$ cat src/rtl/fp16_mul_sequencer_if.sv
// Request/response bundle between the FP16 multiply sequencer, its requester
// and the external significand multiplier core.
interface fp16_mul_sequencer_if #(
    parameter int BIT_WIDTH = 10
);
    logic                 start;
    logic [15:0]          op_a;
    logic [15:0]          op_b;
    logic                 ready;
    logic                 sig_start;
    logic [BIT_WIDTH-1:0] sig_input_a;
    logic [BIT_WIDTH-1:0] sig_input_b;
    logic                 sig_hidden_a;
    logic                 sig_hidden_b;
    logic                 sig_sign;
    logic [BIT_WIDTH-1:0] sig_result;
    logic                 sig_valid;
    logic                 sig_msb;
    logic [15:0]          result;
    logic                 result_valid;
    logic                 timeout_err;

    modport master (
        output start, op_a, op_b, sig_result, sig_valid, sig_msb,
        input  ready, sig_start, sig_input_a, sig_input_b, sig_hidden_a,
               sig_hidden_b, sig_sign, result, result_valid, timeout_err
    );

    modport slave (
        input  start, op_a, op_b, sig_result, sig_valid, sig_msb,
        output ready, sig_start, sig_input_a, sig_input_b, sig_hidden_a,
               sig_hidden_b, sig_sign, result, result_valid, timeout_err
    );
endinterface

$ cat src/rtl/fp16_mul_sequencer.sv
// FP16 multiply sequencer: classifies operands, resolves special cases locally
// and otherwise drives an external significand core, then packs the result.
module fp16_mul_sequencer #(
    parameter int BIT_WIDTH = 10,
    parameter int EXP_WIDTH = 5,
    parameter int EXP_BIAS  = 15,
    parameter int TIMEOUT   = 31
) (
    input  logic                  clk,
    input  logic                  reset,
    fp16_mul_sequencer_if.slave   bus
);
    localparam int SB = BIT_WIDTH + EXP_WIDTH;
    localparam int CW = (TIMEOUT > 0) ? $clog2(TIMEOUT + 1) : 1;
    localparam logic [15:0] QNAN    = {1'b0, {EXP_WIDTH{1'b1}}, 1'b1, {(BIT_WIDTH-1){1'b0}}};
    localparam logic [14:0] INF_MAG = {{EXP_WIDTH{1'b1}}, {BIT_WIDTH{1'b0}}};

    typedef enum logic [1:0] {IDLE, CAPTURE, WAIT, DONE} state_t;

    state_t                 state, nxt;
    logic [15:0]            a_q, b_q, result_q;
    logic [CW-1:0]          cnt;
    logic                   err_q;

    logic [EXP_WIDTH-1:0]   ea, eb;
    logic [BIT_WIDTH-1:0]   ma, mb;
    logic                   sign, a_zero, b_zero, a_inf, b_inf, a_nan, b_nan, special;
    logic [15:0]            special_val, packed_val;
    logic signed [EXP_WIDTH+1:0] e_sum;
    logic                   ovf, unf, cnt_hit;

    assign ea      = a_q[BIT_WIDTH +: EXP_WIDTH];
    assign eb      = b_q[BIT_WIDTH +: EXP_WIDTH];
    assign ma      = a_q[BIT_WIDTH-1:0];
    assign mb      = b_q[BIT_WIDTH-1:0];
    assign sign    = a_q[SB] ^ b_q[SB];
    assign a_zero  = (ea == '0);
    assign b_zero  = (eb == '0);
    assign a_inf   = (ea == '1) && (ma == '0);
    assign b_inf   = (eb == '1) && (mb == '0);
    assign a_nan   = (ea == '1) && (ma != '0);
    assign b_nan   = (eb == '1) && (mb != '0);
    assign special = a_zero | b_zero | a_inf | b_inf | a_nan | b_nan;
    assign cnt_hit = (cnt == TIMEOUT[CW-1:0]);

    // NaN dominates, then the invalid Inf*0, then Inf, then signed zero.
    always_comb begin
        special_val = {sign, 15'h0000};
        if (a_nan || b_nan || (a_inf && b_zero) || (b_inf && a_zero))
            special_val = QNAN;
        else if (a_inf || b_inf)
            special_val = {sign, INF_MAG};
    end

    // Signed headroom so both overflow past the max exponent and underflow below 1 are visible.
    always_comb begin
        e_sum = $signed({2'b00, ea}) + $signed({2'b00, eb})
              - $signed(EXP_BIAS[EXP_WIDTH+1:0])
              + $signed({{(EXP_WIDTH+1){1'b0}}, bus.sig_msb});
        ovf   = !e_sum[EXP_WIDTH+1] && (e_sum[EXP_WIDTH] || (&e_sum[EXP_WIDTH-1:0]));
        unf   = e_sum[EXP_WIDTH+1] || (e_sum == '0);
        if (ovf)      packed_val = {sign, INF_MAG};
        else if (unf) packed_val = {sign, 15'h0000};
        else          packed_val = {sign, e_sum[EXP_WIDTH-1:0], bus.sig_result};
    end

    always_ff @(posedge clk or posedge reset) begin
        if (reset) state <= IDLE;
        else       state <= nxt;
    end

    always_comb begin
        nxt = state;
        case (state)
            IDLE:    if (bus.start) nxt = CAPTURE;
            CAPTURE: nxt = special ? DONE : WAIT;
            WAIT:    if (bus.sig_valid || cnt_hit) nxt = DONE;
            DONE:    nxt = IDLE;
            default: nxt = IDLE;
        endcase
    end

    always_comb begin
        bus.ready        = (state == IDLE);
        bus.sig_start    = (state == CAPTURE) && !special;
        bus.result_valid = (state == DONE);
        bus.timeout_err  = (state == DONE) && err_q;
    end

    always_ff @(posedge clk or posedge reset) begin
        if (reset) begin
            a_q      <= '0;
            b_q      <= '0;
            cnt      <= '0;
            result_q <= '0;
            err_q    <= 1'b0;
        end else begin
            case (state)
                IDLE: if (bus.start) begin
                    a_q <= bus.op_a;
                    b_q <= bus.op_b;
                end
                CAPTURE: begin
                    cnt <= '0;
                    if (special) begin
                        result_q <= special_val;
                        err_q    <= 1'b0;
                    end
                end
                // A strobe on the final counted cycle still beats the abort.
                WAIT: if (bus.sig_valid) begin
                    result_q <= packed_val;
                    err_q    <= 1'b0;
                end else if (cnt_hit) begin
                    result_q <= QNAN;
                    err_q    <= 1'b1;
                end else begin
                    cnt <= cnt + 1'b1;
                end
                default: ;
            endcase
        end
    end

    assign bus.sig_input_a  = ma;
    assign bus.sig_input_b  = mb;
    assign bus.sig_hidden_a = |ea;
    assign bus.sig_hidden_b = |eb;
    assign bus.sig_sign     = sign;
    assign bus.result       = result_q;
endmodule

$ cat src/flat_wrapper.sv
// flat-port wrapper written by rule: the top's interface ports become plain ports
module fp16_mul_sequencer_flat 
#(
    parameter int BIT_WIDTH = 10,
    parameter int EXP_WIDTH = 5,
    parameter int EXP_BIAS  = 15,
    parameter int TIMEOUT   = 31
)
  (clk, reset, bus_start, bus_op_a, bus_op_b, bus_sig_result, bus_sig_valid, bus_sig_msb, bus_ready, bus_sig_start, bus_sig_input_a, bus_sig_input_b, bus_sig_hidden_a, bus_sig_hidden_b, bus_sig_sign, bus_result, bus_result_valid, bus_timeout_err);
  fp16_mul_sequencer_if #(.BIT_WIDTH(BIT_WIDTH)) bus_i ();
  input  logic clk;
  input  logic reset;
  input wire logic [$bits(bus_i.start)-1:0] bus_start;
  input wire logic [$bits(bus_i.op_a)-1:0] bus_op_a;
  input wire logic [$bits(bus_i.op_b)-1:0] bus_op_b;
  input wire logic [$bits(bus_i.sig_result)-1:0] bus_sig_result;
  input wire logic [$bits(bus_i.sig_valid)-1:0] bus_sig_valid;
  input wire logic [$bits(bus_i.sig_msb)-1:0] bus_sig_msb;
  output wire logic [$bits(bus_i.ready)-1:0] bus_ready;
  output wire logic [$bits(bus_i.sig_start)-1:0] bus_sig_start;
  output wire logic [$bits(bus_i.sig_input_a)-1:0] bus_sig_input_a;
  output wire logic [$bits(bus_i.sig_input_b)-1:0] bus_sig_input_b;
  output wire logic [$bits(bus_i.sig_hidden_a)-1:0] bus_sig_hidden_a;
  output wire logic [$bits(bus_i.sig_hidden_b)-1:0] bus_sig_hidden_b;
  output wire logic [$bits(bus_i.sig_sign)-1:0] bus_sig_sign;
  output wire logic [$bits(bus_i.result)-1:0] bus_result;
  output wire logic [$bits(bus_i.result_valid)-1:0] bus_result_valid;
  output wire logic [$bits(bus_i.timeout_err)-1:0] bus_timeout_err;
  assign bus_i.start = bus_start;
  assign bus_i.op_a = bus_op_a;
  assign bus_i.op_b = bus_op_b;
  assign bus_i.sig_result = bus_sig_result;
  assign bus_i.sig_valid = bus_sig_valid;
  assign bus_i.sig_msb = bus_sig_msb;
  assign bus_ready = bus_i.ready;
  assign bus_sig_start = bus_i.sig_start;
  assign bus_sig_input_a = bus_i.sig_input_a;
  assign bus_sig_input_b = bus_i.sig_input_b;
  assign bus_sig_hidden_a = bus_i.sig_hidden_a;
  assign bus_sig_hidden_b = bus_i.sig_hidden_b;
  assign bus_sig_sign = bus_i.sig_sign;
  assign bus_result = bus_i.result;
  assign bus_result_valid = bus_i.result_valid;
  assign bus_timeout_err = bus_i.timeout_err;
  fp16_mul_sequencer #(.BIT_WIDTH(BIT_WIDTH), .EXP_WIDTH(EXP_WIDTH), .EXP_BIAS(EXP_BIAS), .TIMEOUT(TIMEOUT)) u_core (.clk(clk), .reset(reset), .bus(bus_i));
endmodule
$ cat config.mk
export PLATFORM = ihp-sg13g2
export DESIGN_NAME = fp16_mul_sequencer_flat
export DESIGN_NICKNAME = d
export VERILOG_FILES = /design/src/rtl/fp16_mul_sequencer_if.sv /design/src/rtl/fp16_mul_sequencer.sv /design/src/flat_wrapper.sv
export SDC_FILE = /design/constraint.sdc
export NUM_CORES = 1
export LEC_CHECK = 0
export BUFFER_PORTS_ARGS = -buffer_cell sg13g2_buf_2
export CAP_MARGIN = 30
export CORE_UTILIZATION = 40
export DETAILED_ROUTE_END_ITERATION = 8
export GPL_TIMING_DRIVEN = 0
export PLACE_DENSITY_LB_ADDON = 0.3
export SYNTH_ARGS = -nofsm -noshare
export SYNTH_HDL_FRONTEND = slang
export SYNTH_SLANG_ARGS = --single-unit
$ cat constraint.sdc
create_clock -name clk -period 1.8 [get_ports clk]
set_input_delay 0.18 -clock clk [delete_from_list [all_inputs] [get_ports clk]]
set_output_delay 0.18 -clock clk [all_outputs]
set_load 0.03 [all_outputs]
; Word-level counts from Yosys, hierarchy flattened
; Index checks and enable logic that the tools add are counted.
; Widths: inputs -> output; s select.
[totals]
ff_bits = 56
output_inout_bits = 43
word_cells = 81
[classes]
mux = 19
add_sub_neg = 4
n_eq_ne = 12
n_bitwise = 6
reduce_logical = 34
[ops]
columns = operator, count
row1 = $mux 16, 4
row2 = $mux 15, 3
row3 = $pmux 16 s2, 1
row4 = $logic_not 10->1, 2
row5 = $reduce_bool 10->1, 2
row6 = $eq 5x5->1 const B, 3
row7 = $logic_not 5->1, 2
row8 = $mux 5, 2
row9 = $pmux 5 s2, 1
row10 = $reduce_or 5->1, 2
row11 = $logic_and 1x1->1, 9
row12 = $pmux 2 s4, 1
row13 = $add 7x2->7, 1
row14 = $logic_not 7->1, 1
row15 = $logic_or 1x1->1, 7
row16 = $sub 7x5->7 const B, 1
row17 = $add 5x5->6, 1
row18 = $ne 2x2->1 const B, 3
row19 = $reduce_and 3->1, 2
row20 = $add 5x1->5 const B, 1
row21 = $or 1x1->1, 5
row22 = $reduce_and 5->1, 1
row23 = $eq 2x2->1 const B, 2
row24 = $mux 1, 4
row25 = other kinds (10), 14

; Longest topological paths before layout
; Gate-level depths: netlist of the first run.
[depth]
ltp_word = 9
depth_mapped = 9
depth_no_buf = 7

; Least setup slack after synthesis of the first run
; No wires, ideal clock.
[synth_path]
kind = reg-to-reg
startpoint = register u_core.a_q[11]
endpoint = register u_core.result_q[0], in the netlist u_core.bus.result[0]
path_slack_ns = 0.246
stages_incl_launch_ff = 10
path_buffers = 2
t_arrival_ns = 1.427
cell_sequence = dfrbpq_1 -> buf_8 -> xnor2_1 -> mux2_1 -> a221oi_1 -> nand4_1 -> a21oi_1 -> nand4_1 -> buf_4 -> o21ai_1
[synth_between]
elab_chain_len = 9
word_cells_on_any_way = 31
[synth_rtl]
columns = element, line_no
row1 = start: declaration, fp16_mul_sequencer.sv:21  ; logic [15:0] a_q, b_q, result_q;
row2 = start signal: assignment, fp16_mul_sequencer.sv:100  ; a_q <= bus.op_a;
row3 = $add 5x5->6, fp16_mul_sequencer.sv:57  ; e_sum = $signed({2'b00, ea}) + $signed({2'b00, eb})
row4 = $sub 7x5->7, fp16_mul_sequencer.sv:58  ; - $signed(EXP_BIAS[EXP_WIDTH+1:0])
row5 = $add 7x2->7, fp16_mul_sequencer.sv:59  ; + $signed({{(EXP_WIDTH+1){1'b0}}, bus.sig_msb});
row6 = $logic_not 7->1 or $reduce_and 5->1 (tied branches), "fp16_mul_sequencer.sv:61, fp16_mul_sequencer.sv:60"
row7 = $logic_or 1x1->1 (on tied branches), "fp16_mul_sequencer.sv:61, fp16_mul_sequencer.sv:60"
row8 = $mux 15 or $logic_and 1x1->1 (tied branches), "fp16_mul_sequencer.sv:63, fp16_mul_sequencer.sv:60"
row9 = $mux 15, fp16_mul_sequencer.sv:62  ; if (ovf) packed_val = {sign, INF_MAG};
row10 = $mux 16, fp16_mul_sequencer.sv:111  ; WAIT: if (bus.sig_valid) begin
row11 = $pmux 16 s2, fp16_mul_sequencer.sv:98  ; case (state)
row12 = end signal: assignment, fp16_mul_sequencer.sv:106  ; result_q <= special_val;
row13 = end signal: assignment, fp16_mul_sequencer.sv:112  ; result_q <= packed_val;
row14 = end: declaration, fp16_mul_sequencer.sv:21
; Parallel ways exist; a longest one is shown, timed or not. The select of a mux whose other input is x is not followed.
; A chain may end at the register's enable or synchronous reset.

; Worst setup path after layout of the first run
[layout_path]
startpoint = register u_core.b_q[10]
endpoint = register u_core.result_q[4], in the netlist u_core.bus.result[4]
[layout_between]
elab_chain_len = 9
word_cells_on_any_way = 31
[layout_rtl]
columns = element, line_no
row1 = start: declaration, fp16_mul_sequencer.sv:21
row2 = start signal: assignment, fp16_mul_sequencer.sv:101  ; b_q <= bus.op_b;
row3 = $add 5x5->6, fp16_mul_sequencer.sv:57
row4 = $sub 7x5->7, fp16_mul_sequencer.sv:58
row5 = $add 7x2->7, fp16_mul_sequencer.sv:59
row6 = $logic_not 7->1 or $reduce_and 5->1 (tied branches), "fp16_mul_sequencer.sv:61, fp16_mul_sequencer.sv:60"
row7 = $logic_or 1x1->1 (on tied branches), "fp16_mul_sequencer.sv:61, fp16_mul_sequencer.sv:60"
row8 = $mux 15 or $logic_and 1x1->1 (tied branches), "fp16_mul_sequencer.sv:63, fp16_mul_sequencer.sv:60"
row9 = $mux 15, fp16_mul_sequencer.sv:62
row10 = $mux 16, fp16_mul_sequencer.sv:111
row11 = $pmux 16 s2, fp16_mul_sequencer.sv:98
; Parallel ways exist; a longest one is shown, timed or not. The select of a mux whose other input is x is not followed.

==> flow_summary.toml, run 1 <==
[sta]
number_of_max_fanout_violations_in_the_final_report = 0
report.final.slew_viol_count = 0
timing.final.ws_setup_ns = 0.00273
max_freq_mhz = 556
worst_slew_margin_rel = 0.867
final_setup_viols = 0
grt_setup_unrepaired = "true"
final_report_hold_violation_count = 0
final_min_period_over_clock_period = 0.998
min_period_ns = 1.80
worst_slew_pin_slew_ns = 0.334
fin_worst_skew_ns = 0.00658

[route]
routed-via-count = 2803
post-route-drc-count = 0
metal4WireLength_microns = 277
wl_metal2_microns = 6650
finalWirelength_microns = 12200
dr.pass1.iters = 4
antenna_violating_nets_post_route = 0
via_per_inst = 5.77
wl_per_cell_microns = 25.1
wl_metal3_microns = 5260
starting_drt_drc_count = 151

[cts]
cts_tree = "done"
cts-htree-levels = 3
clkLatencyLatePin_ns = 0.23
cts.hold.buffers_added = 0
cts_inserted_buffers = 9
clk_path_buf_depth = 2
clk_root_buffer_cell = "sg13g2_buf_4"
clk_transition_reported_paths_ns = 0.05
cts.sinks = 56

[global_route]
antenna_found_initial = 0
grt_pass1_wl_microns = 19000
gr-usage-all-layers = 0.0701
grt_overflow_total = 0
first_global_vias = 2981
grt_max_degree = 9

[job]
cap_viol_max_count = 0

[setup_path]
critical_path_fanout_max = 8
regToRegSetupSlack_ns = 0.003
reg2regPathDepth = 12
cp.arrival_ns = 1.90
start_kind = "flop"
path_class = "reg2reg"
worst-endpoint-required_ns = 1.91
end_kind = "flop"

[die]
die_y_microns = 155
tap-cell-count = 0
rows = 31
design.core.area_sq_um = 13900
design.die.area_sq_um = 23900
die_w_microns = 155
starting_density_of_the_core = 0.410
io_pins = 90

[yosys]
distinct_cell_type_count_of_the_synthesized_netlist = 29
yosys_register_bits = 56
synth_sequential_area_ratio = 0.479
largest_area_contributor_in_the_netlist = "sg13g2_dfrbpq_1"
synthCells = 344
synth_area_per_cell_sq_um = 16.6
synth.top_cell.area_share = 0.479
total_of_warnings_raised_by_yosys = 1
post_synth_instance_area_sq_um = 5720
syn-num-nets = 391
synth_most_common_cell = "sg13g2_dfrbpq_1"
yosys-top-cells-area = "sg13g2_dfrbpq_1 (48%), sg13g2_mux2_1 (12%), sg13g2_o21ai_1 (4.6%)"
postSynth.topFlopCell = "sg13g2_dfrbpq_1"
synth.top_cells.by_count = "sg13g2_dfrbpq_1 (56), sg13g2_mux2_1 (38), sg13g2_buf_1 (31), sg13g2_nand2_1 (29), sg13g2_o21ai_1 (29)"

[finish]
final_nets = 535
n_fill_cell = 820
fraction_of_layout_instances_using_a_drive_strength_above_1 = 0.247
synthToLayoutAreaGrowth_pct = 24.3
layout.area.seq_sq_um = 2750
n_antenna_cell = 0
multi_input_comb_area_sq_um = 2550

[run_status]
status = "complete, no violations"

[place]
place.detailed.hpwl_microns = 9700
pre_cts_ws_ns = -0.407
routabilityCongestion = 0.562
port_buffers = 89

[power_and_ir_drop]
switching_fraction = 0.351
power.density_cell_area_nw_per_um2 = 885
internal_pwr_total_mw = 4.09
combinationalPowerShare = 0.504
ir_drop_mv = 12.0
netSwitchingPower_mw = 2.21
total_power_mw = 6.30
power.share.sequential = 0.427
p_leak_nw = 464
p_clk_frac = 0.070

[hold_path]
hold_path.class = "in2reg"
hold-path-cell-count = 3
routing by layer:
| layer | global-route usage | up-vias | share of wire |
|---|---|---|---|
| Metal1 | - | 1500 | - |
| Metal2 | 0.178 | 1244 | 0.55 |
| Metal3 | 0.110 | 59 | 0.43 |
| Metal4 | 0 | 0 | 0.023 |
| Metal5 | 0 | - | 0 |
layout by cell type, fill, tap and decap left out, drive strengths merged:
cell,netlist,layout
a22oi,6,6
xor2,4,4
or2,9,9
inv,19,19
a21o,2,2
nor2,26,26
xnor2,8,8
mux2,38,38
or3,4,4
and3,1,1
or4,4,4
nor4,4,4
dfrbpq,56,56
nor3,2,2
nand3b,2,2
nor2b,2,2
nand2b,3,3
o21ai,29,29
nand3,9,9
a221oi,6,6
nand4,10,10
and2,12,12
a21oi,21,21
buf,38,180
nand2,29,29
kinds of logic (layout without fill, tap and decap cells):
| family | Yosys count | after routing | synth area share |
|---|---|---|---|
| AOI/OAI and AO/OA | 64 | 64 | 0.111 |
| xor gates and xnor gates | 12 | 12 | 0.0304 |
| buffers and inverters | 57 | 199 | 0.0780 |
| DFF | 56 | 56 | 0.479 |
| muxes | 38 | 38 | 0.120 |
| and+or+nand+nor | 117 | 117 | 0.181 |
metrics by stage:
| step | std cells | TNS (ns) | area (sq um) | util | hold slack [ns] |
|---|---|---|---|---|---|
| finish | 486 | 0 | 7120 | 0.510 | 0.108 |
| global route | 486 | -1.02 | 7120 | 0.510 | 0.0780 |
| CTS | 479 | 0 | 7000 | 0.502 | 0.0939 |
| detailed placement | 459 | -3.39 | 6720 | 0.482 | 0.275 |
| global placement | 433 | -0.0103 | 6530 | 0.468 | 0.272 |
| floorplan | 344 | 0 | 5720 | - | 0.262 |
critical path: stages (launching register included):
cell and delay (ns):
sg13g2_dfrbpq_2 0.20, sg13g2_buf_8 0.08, sg13g2_buf_8 0.07, sg13g2_and2_1 0.08, sg13g2_a221oi_1 0.31, sg13g2_buf_1 0.14
sg13g2_or3_1 0.09, sg13g2_nand4_1 0.14, sg13g2_a21oi_2 0.11, sg13g2_nand4_1 0.17, sg13g2_buf_4 0.13, sg13g2_buf_16 0.08
sg13g2_o21ai_1 0.09
power by group through the flow:
stage	logic (mW)	registers, mW	clock network (mW)
after global placement	2.80	2.68	0
after floorplan	2.00	2.77	0
after detailed placement	2.93	2.70	0
final	3.17	2.69	0.439
after global routing	3.46	2.74	0.494
after CTS	3.07	2.67	0.450
area by class of cell:
type / count / area share
sequential: 56 / 0.386
multi-input combinational: 231 / 0.358
timing repair buffer: 135 / 0.180
buffer: 36 / 0.0428
clock buffer: 9 / 0.0184
inverter: 19 / 0.0145
flip-flops by register name, indices dropped and copies added (netlist names):
signal	cells
u_core.a_q	16
u_core.bus.result	16
u_core.state	2
u_core.cnt	5
u_core.b_q	16
u_core.err_q	1
timing repair:
| item | in CTS | in global routing |
|---|---|---|
| pin swaps | 9 | 11 |
| setup buffers | 11 | 9 |
| endpoints found under the setup margin | 11 | 19 |
| gates resized for setup | 15 | 13 |
final timing paths:
path,from,to
setup reg to reg,u_core.b_q[10],u_core.bus.result[4]
setup / recovery,u_core.b_q[10],u_core.bus.result[4]
hold / removal,bus_op_a[13],u_core.a_q[13]
max in group asynchronous,reset,u_core.state[0]
hold reg to reg,u_core.bus.result[3],u_core.bus.result[3]
min in group asynchronous,reset,u_core.bus.result[7]
(Power assumes the default switching activity.)
==> run 2: changes to the inputs <==
PLACE_DENSITY_LB_ADDON = not set   (was 0.3)
==> run 2 against run 1 <==
  * Global-route usage decreased by 0.18 points
  * Die area unchanged
  * First-iteration DRC count is 0.66% higher
  * Non-clock buffer count grew 4
  * Critical path depth is the same
  * Combinational power is 2% higher
  * Sequential power barely moved
  * Clock skew increased by 0.0023 ns
  * Worst setup slack improved by 0.058 ns
==> flow_summary.toml, run 2 (synthesis results as in run 1) <==
[run_status]
status = "complete, no violations"

[power_and_ir_drop]
netSwitchingPower_mw = 2.22
switching_fraction = 0.349
internal_pwr_total_mw = 4.13
power.share.sequential = 0.423
combinationalPowerShare = 0.509
p_clk_frac = 0.068
ir_drop_mv = 7.85
total_power_mw = 6.35
p_leak_nw = 463
power.density_cell_area_nw_per_um2 = 885

[sta]
worst_slew_margin_rel = 0.874
worst_slew_pin_slew_ns = 0.315
final_report_hold_violation_count = 0
min_period_ns = 1.74
grt_setup_unrepaired = "true"
final_setup_viols = 0
final_min_period_over_clock_period = 0.966
report.final.slew_viol_count = 0
number_of_max_fanout_violations_in_the_final_report = 0
fin_worst_skew_ns = 0.00888
max_freq_mhz = 575

[route]
wl_metal3_microns = 5620
routed-via-count = 2852
finalWirelength_microns = 12200
starting_drt_drc_count = 152
dr.pass1.iters = 4
wl_metal2_microns = 6290
metal4WireLength_microns = 274
antenna_violating_nets_post_route = 0
via_per_inst = 5.82
wl_per_cell_microns = 24.9
post-route-drc-count = 0

[finish]
final_nets = 539
finalCoreUtilization = 0.514
layout.area.seq_sq_um = 2750
fraction_of_layout_instances_using_a_drive_strength_above_1 = 0.249
n_antenna_cell = 0
layout.cells.most_common = "sg13g2_buf_2"
synthToLayoutAreaGrowth_pct = 25.4
n_fill_cell = 816
finalInstanceArea_sq_um = 7180
mostFrequentLayoutCells = "sg13g2_buf_2 (97), sg13g2_buf_1 (71), sg13g2_dfrbpq_1 (53)"
final-instance-count-excl-fill = 490
multi_input_comb_area_sq_um = 2550

[cts]
cts_tree = "done"
clk_root_buffer_cell = "sg13g2_buf_4"
clk_transition_reported_paths_ns = 0.05
cts_inserted_buffers = 9
cts.sinks = 56
clkLatencyLatePin_ns = 0.23
clk_path_buf_depth = 2
cts-htree-levels = 3

[die]
io_pins = 90
starting_density_of_the_core = 0.410
design.core.area_sq_um = 13900
rows = 31
design.die.area_sq_um = 23900
tap-cell-count = 0
die_w_microns = 155
die_y_microns = 155

[global_route]
grt_overflow_total = 0
antenna_found_initial = 0
grt_pass1_wl_microns = 18700
gr-usage-all-layers = 0.0683
first_global_vias = 2988
grt_max_degree = 9

[hold_path]
hold_path.class = "in2reg"
hold-path-cell-count = 3
timing.hold.worst_endpoint = "u_core.a_q[13]"
min-delay-start = "bus_op_a[13]"

[setup_path]
rr_startpoint = "u_core.b_q[10]"
path_class = "reg2reg"
cp.arrival_ns = 1.84
reg2reg_to = "u_core.bus.result[1]"
cpMaxStageDelayCell = "sg13g2_dfrbpq_2"
crit_path_cell_trace = "buf_1 > buf_1 > a22oi_1 > buf_1 > or3_1 > a221oi_1 > nand4_1 > a21oi_2 > nand4_1 > buf_4 > buf_16 > o21ai_1"
regToRegSetupSlack_ns = 0.06
cp_slowest_stage_delay_ns = 0.20
critPathBufInv = 5
timing.critical_path.max_delay_family = "compound AO/OA/AOI/OAI gates"
critical_path_fanout_max = 8
reg2regPathDepth = 12
end_kind = "flop"
start_kind = "flop"
worst-endpoint-required_ns = 1.91
cp_dominant_cell_by_count = "sg13g2_buf_1"

[place]
placed_cells = 459
port_buffers = 89
place.detailed.hpwl_microns = 9560
routabilityCongestion = 0.575
placed_area_sq_um = 6720

[job]
cap_viol_max_count = 0
-- run 2: repair_timing --
item / CTS / global route
gates resized for setup: 11 / 20
hold buffers: 0 / 0
setup buffers: 12 / 12
setup endpoints to repair: 11 / 22
pin swaps: 9 / 10
-- run 2: power groups by stage --
stage	clock, mW	sequential (mW)	combinational, mW
2_1_floorplan	0	2.77	2.00
3_3_place_gp	0	2.68	2.81
3_5_place_dp	0	2.69	2.92
4_1_cts	0.451	2.67	3.05
5_1_grt	0.498	2.73	3.52
6_report	0.435	2.68	3.23
-- run 2: cell type report --
class,count,area share
inverters,19,0.0144
plain buffers,36,0.0425
clock buffers,9,0.0182
flip-flops and latches,56,0.383
multi-input cells,231,0.356
repair buffers,139,0.186
-- run 2: stage by stage --
step                setup slack [ns]  hold WS [ns]  setup TNS [ns]
finish                        0.0611        0.0996               0
global route                 -0.0996        0.0786          -0.434
CTS                          0.00633        0.0855               0
detailed placement            -0.363         0.275           -3.14
global placement            -0.00280         0.272        -0.00506
floorplan                      0.246         0.262               0
-- run 2: worst min-delay path, stage by stage --
cell and delay (ns):
sg13g2_buf_2 0.06, sg13g2_nand2_1 0.03, sg13g2_o21ai_1 0.04
-- run 2: worst max path at each step --
| stage | startpoint | to | cells past startpoint |
|---|---|---|---|
| after CTS | u_core.a_q[11] | u_core.bus.result[1] | 11 |
| after floorplan | u_core.a_q[11] | u_core.bus.result[0] | 9 |
| after detailed placement | u_core.b_q[11] | u_core.bus.result[6] | 11 |
| after global routing | u_core.b_q[10] | u_core.bus.result[1] | 12 |
| after global placement | u_core.a_q[11] | u_core.bus.result[7] | 9 |
| final | u_core.b_q[10] | u_core.bus.result[1] | 12 |
-- run 2: metal layers --
| layer | up-vias | track usage | share of wire |
|---|---|---|---|
| Metal2 | 1281 | 0.167 | 0.52 |
| Metal5 | - | 0 | 0 |
| Metal4 | 0 | 0 | 0.022 |
| Metal1 | 1511 | - | - |
| Metal3 | 60 | 0.113 | 0.46 |
==> run 3: changes to the inputs <==
clock period = 1.7 ns   (was 1.8 ns; I/O delays follow)
==> run 3 against run 2 <==
  * The run now ends with setup timing unresolved
  * Clock-buffer cell count did not move
  * Worst setup slack got worse by 0.083 ns
  * Utilization increased by 0.59 points
  * Register-to-register slack got worse by 0.08 ns
  * Wire length grew 1.2%
  * Combinational power is 8.7% higher
  * Non-clock buffer count up 9
  * Via count up 1.3%
  * Clock power up 6.9%
  * Hold slack lost 0.012 ns
  * Largest cell class unchanged
  * Highest routed layer is now Metal5
==> flow_summary.toml, run 3 (synthesis results as in run 1) <==
[run_status]
status = "finished, violations left"
failed_checks = "setup timing"

[global_route]
grt_use_metal3 = 0.114
first_global_vias = 3028
globalRoute.busiestLayer = "Metal2"
gr-usage-all-layers = 0.0691
grt_max_degree = 9
grt_overflow_total = 0
antenna_found_initial = 0
metal2_usage = 0.169
grt_pass1_wl_microns = 18900
metal4_usage = 0

[setup_path]
path_class = "reg2reg"
start_kind = "flop"
critical_path_fanout_max = 8
crit_path_cell_trace = "buf_8 > buf_16 > and2_1 > a221oi_1 > nor2_1 > a221oi_1 > nand3b_1 > nand4_1 > buf_4 > buf_16 > o21ai_1"
cpMaxStageDelayCell = "sg13g2_a221oi_1"
cp_slowest_stage_delay_ns = 0.29
end_kind = "flop"
cp.arrival_ns = 1.83
worst-endpoint-required_ns = 1.81

[cts]
cts.hold.buffers_added = 0
clk_transition_reported_paths_ns = 0.05
clk_root_buffer_cell = "sg13g2_buf_4"
clk_path_buf_depth = 2
clkLatencyLatePin_ns = 0.24
cts.sinks = 56
cts_inserted_buffers = 9
cts_tree = "done"
cts-htree-levels = 3

[route]
routed-via-count = 2889
dr.pass1.iters = 4
via_per_inst = 5.79
antenna_violating_nets_post_route = 0
wl_per_cell_microns = 24.7
finalWirelength_microns = 12300
post-route-drc-count = 0
starting_drt_drc_count = 150

[sta]
final_min_period_over_clock_period = 1.01
timing.final.ws_setup_ns = -0.0224
grt_setup_unrepaired = "true"
worst_slew_margin_rel = 0.873
number_of_max_fanout_violations_in_the_final_report = 0
fin_worst_skew_ns = 0.0118
min_period_ns = 1.72
final_report_hold_violation_count = 0
setup-tns-final_ns = -0.145
report.final.slew_viol_count = 0
worst_slew_pin_slew_ns = 0.319
post_route_hold_slack_ns = 0.0874
max_freq_mhz = 581
final_setup_viols = 9

[die]
die_w_microns = 155
tap-cell-count = 0
starting_density_of_the_core = 0.410
design.die.area_sq_um = 23900
die_y_microns = 155
design.core.area_sq_um = 13900
io_pins = 90
rows = 31

[power_and_ir_drop]
total_power_mw = 6.82
power.density_cell_area_nw_per_um2 = 940
p_leak_nw = 458
ir_drop_mv = 8.71

[place]
placed_area_sq_um = 6720
port_buffers = 89
routabilityCongestion = 0.575
place.detailed.hpwl_microns = 9560
pre_cts_ws_ns = -0.463
placed_cells = 459

[finish]
layout.cells.most_common = "sg13g2_buf_2"
n_antenna_cell = 0
finalInstanceArea_sq_um = 7260
fraction_of_layout_instances_using_a_drive_strength_above_1 = 0.259
n_fill_cell = 817
finalCoreUtilization = 0.520
mostFrequentLayoutCells = "sg13g2_buf_2 (103), sg13g2_buf_1 (74), sg13g2_dfrbpq_1 (53)"
synthToLayoutAreaGrowth_pct = 26.8
final-instance-count-excl-fill = 499
final_nets = 548

[job]
cap_viol_max_count = 0

[hold_path]
hold_path.class = "in2reg"
==> run 3: cell types whose count changed in the layout (fill, tap and decap cells not counted) <==
cell	change
sg13g2_a21oi_1	-1
sg13g2_a21oi_2	+1
sg13g2_buf_1	+3
sg13g2_buf_2	+6
==> run 3: power by group <==
part | switching [mW] | internal (mW)
Sequential | 0.240 | 2.60
Combinational | 1.88 | 1.63
Clock | 0.269 | 0.195
Total | 2.39 | 4.43
==> run 3: repair_timing <==
action / in CTS / in global routing
pin swaps: 12 / 14
gates resized for setup: 24 / 13
setup endpoints to repair: 18 / 33
setup buffers: 17 / 18
==> run 3: final cells by class <==
class	count	area [sq um]	share of cell area
Timing Repair Buffer	148	1410	0.194
Buffer	36	307	0.0423
Clock buffer	9	131	0.0180
Multi-Input combinational cell	231	2560	0.353
Inverter	19	103	0.0143
Sequential cell	56	2750	0.379
==> run 3: critical path: cells and delay by family (launching register included) <==
kind / cells / cell delay (ns)
AO/OA/AOI/OAI: 3 / 0.59
buffers and inverters: 4 / 0.35
flip-flops: 1 / 0.20
AND/OR/NAND/NOR: 4 / 0.44
==> run 3: routing by layer <==
metal,vias to the layer above,wire length (microns),part of all wire
Metal2,1297,6300,0.51
Metal3,62,5700,0.46
Metal5,-,2,0.00016
Metal4,2,323,0.026
Metal1,1528,-,-
==> run 3: final timing paths <==
path | startpoint | end | slack [ns] | cells after the start
hold reg to reg | u_core.bus.result[0] | u_core.bus.result[0] | 0.29 | 2
min in group asynchronous | reset | u_core.bus.result[5] | 0.33 | 3
max in group asynchronous | reset | u_core.b_q[5] | 0.83 | 5
hold / removal | bus_op_a[13] | u_core.a_q[13] | 0.09 | 3
setup reg to reg | u_core.b_q[10] | u_core.bus.result[7] | -0.02 | 11
setup / recovery | u_core.b_q[10] | u_core.bus.result[7] | -0.02 | 11
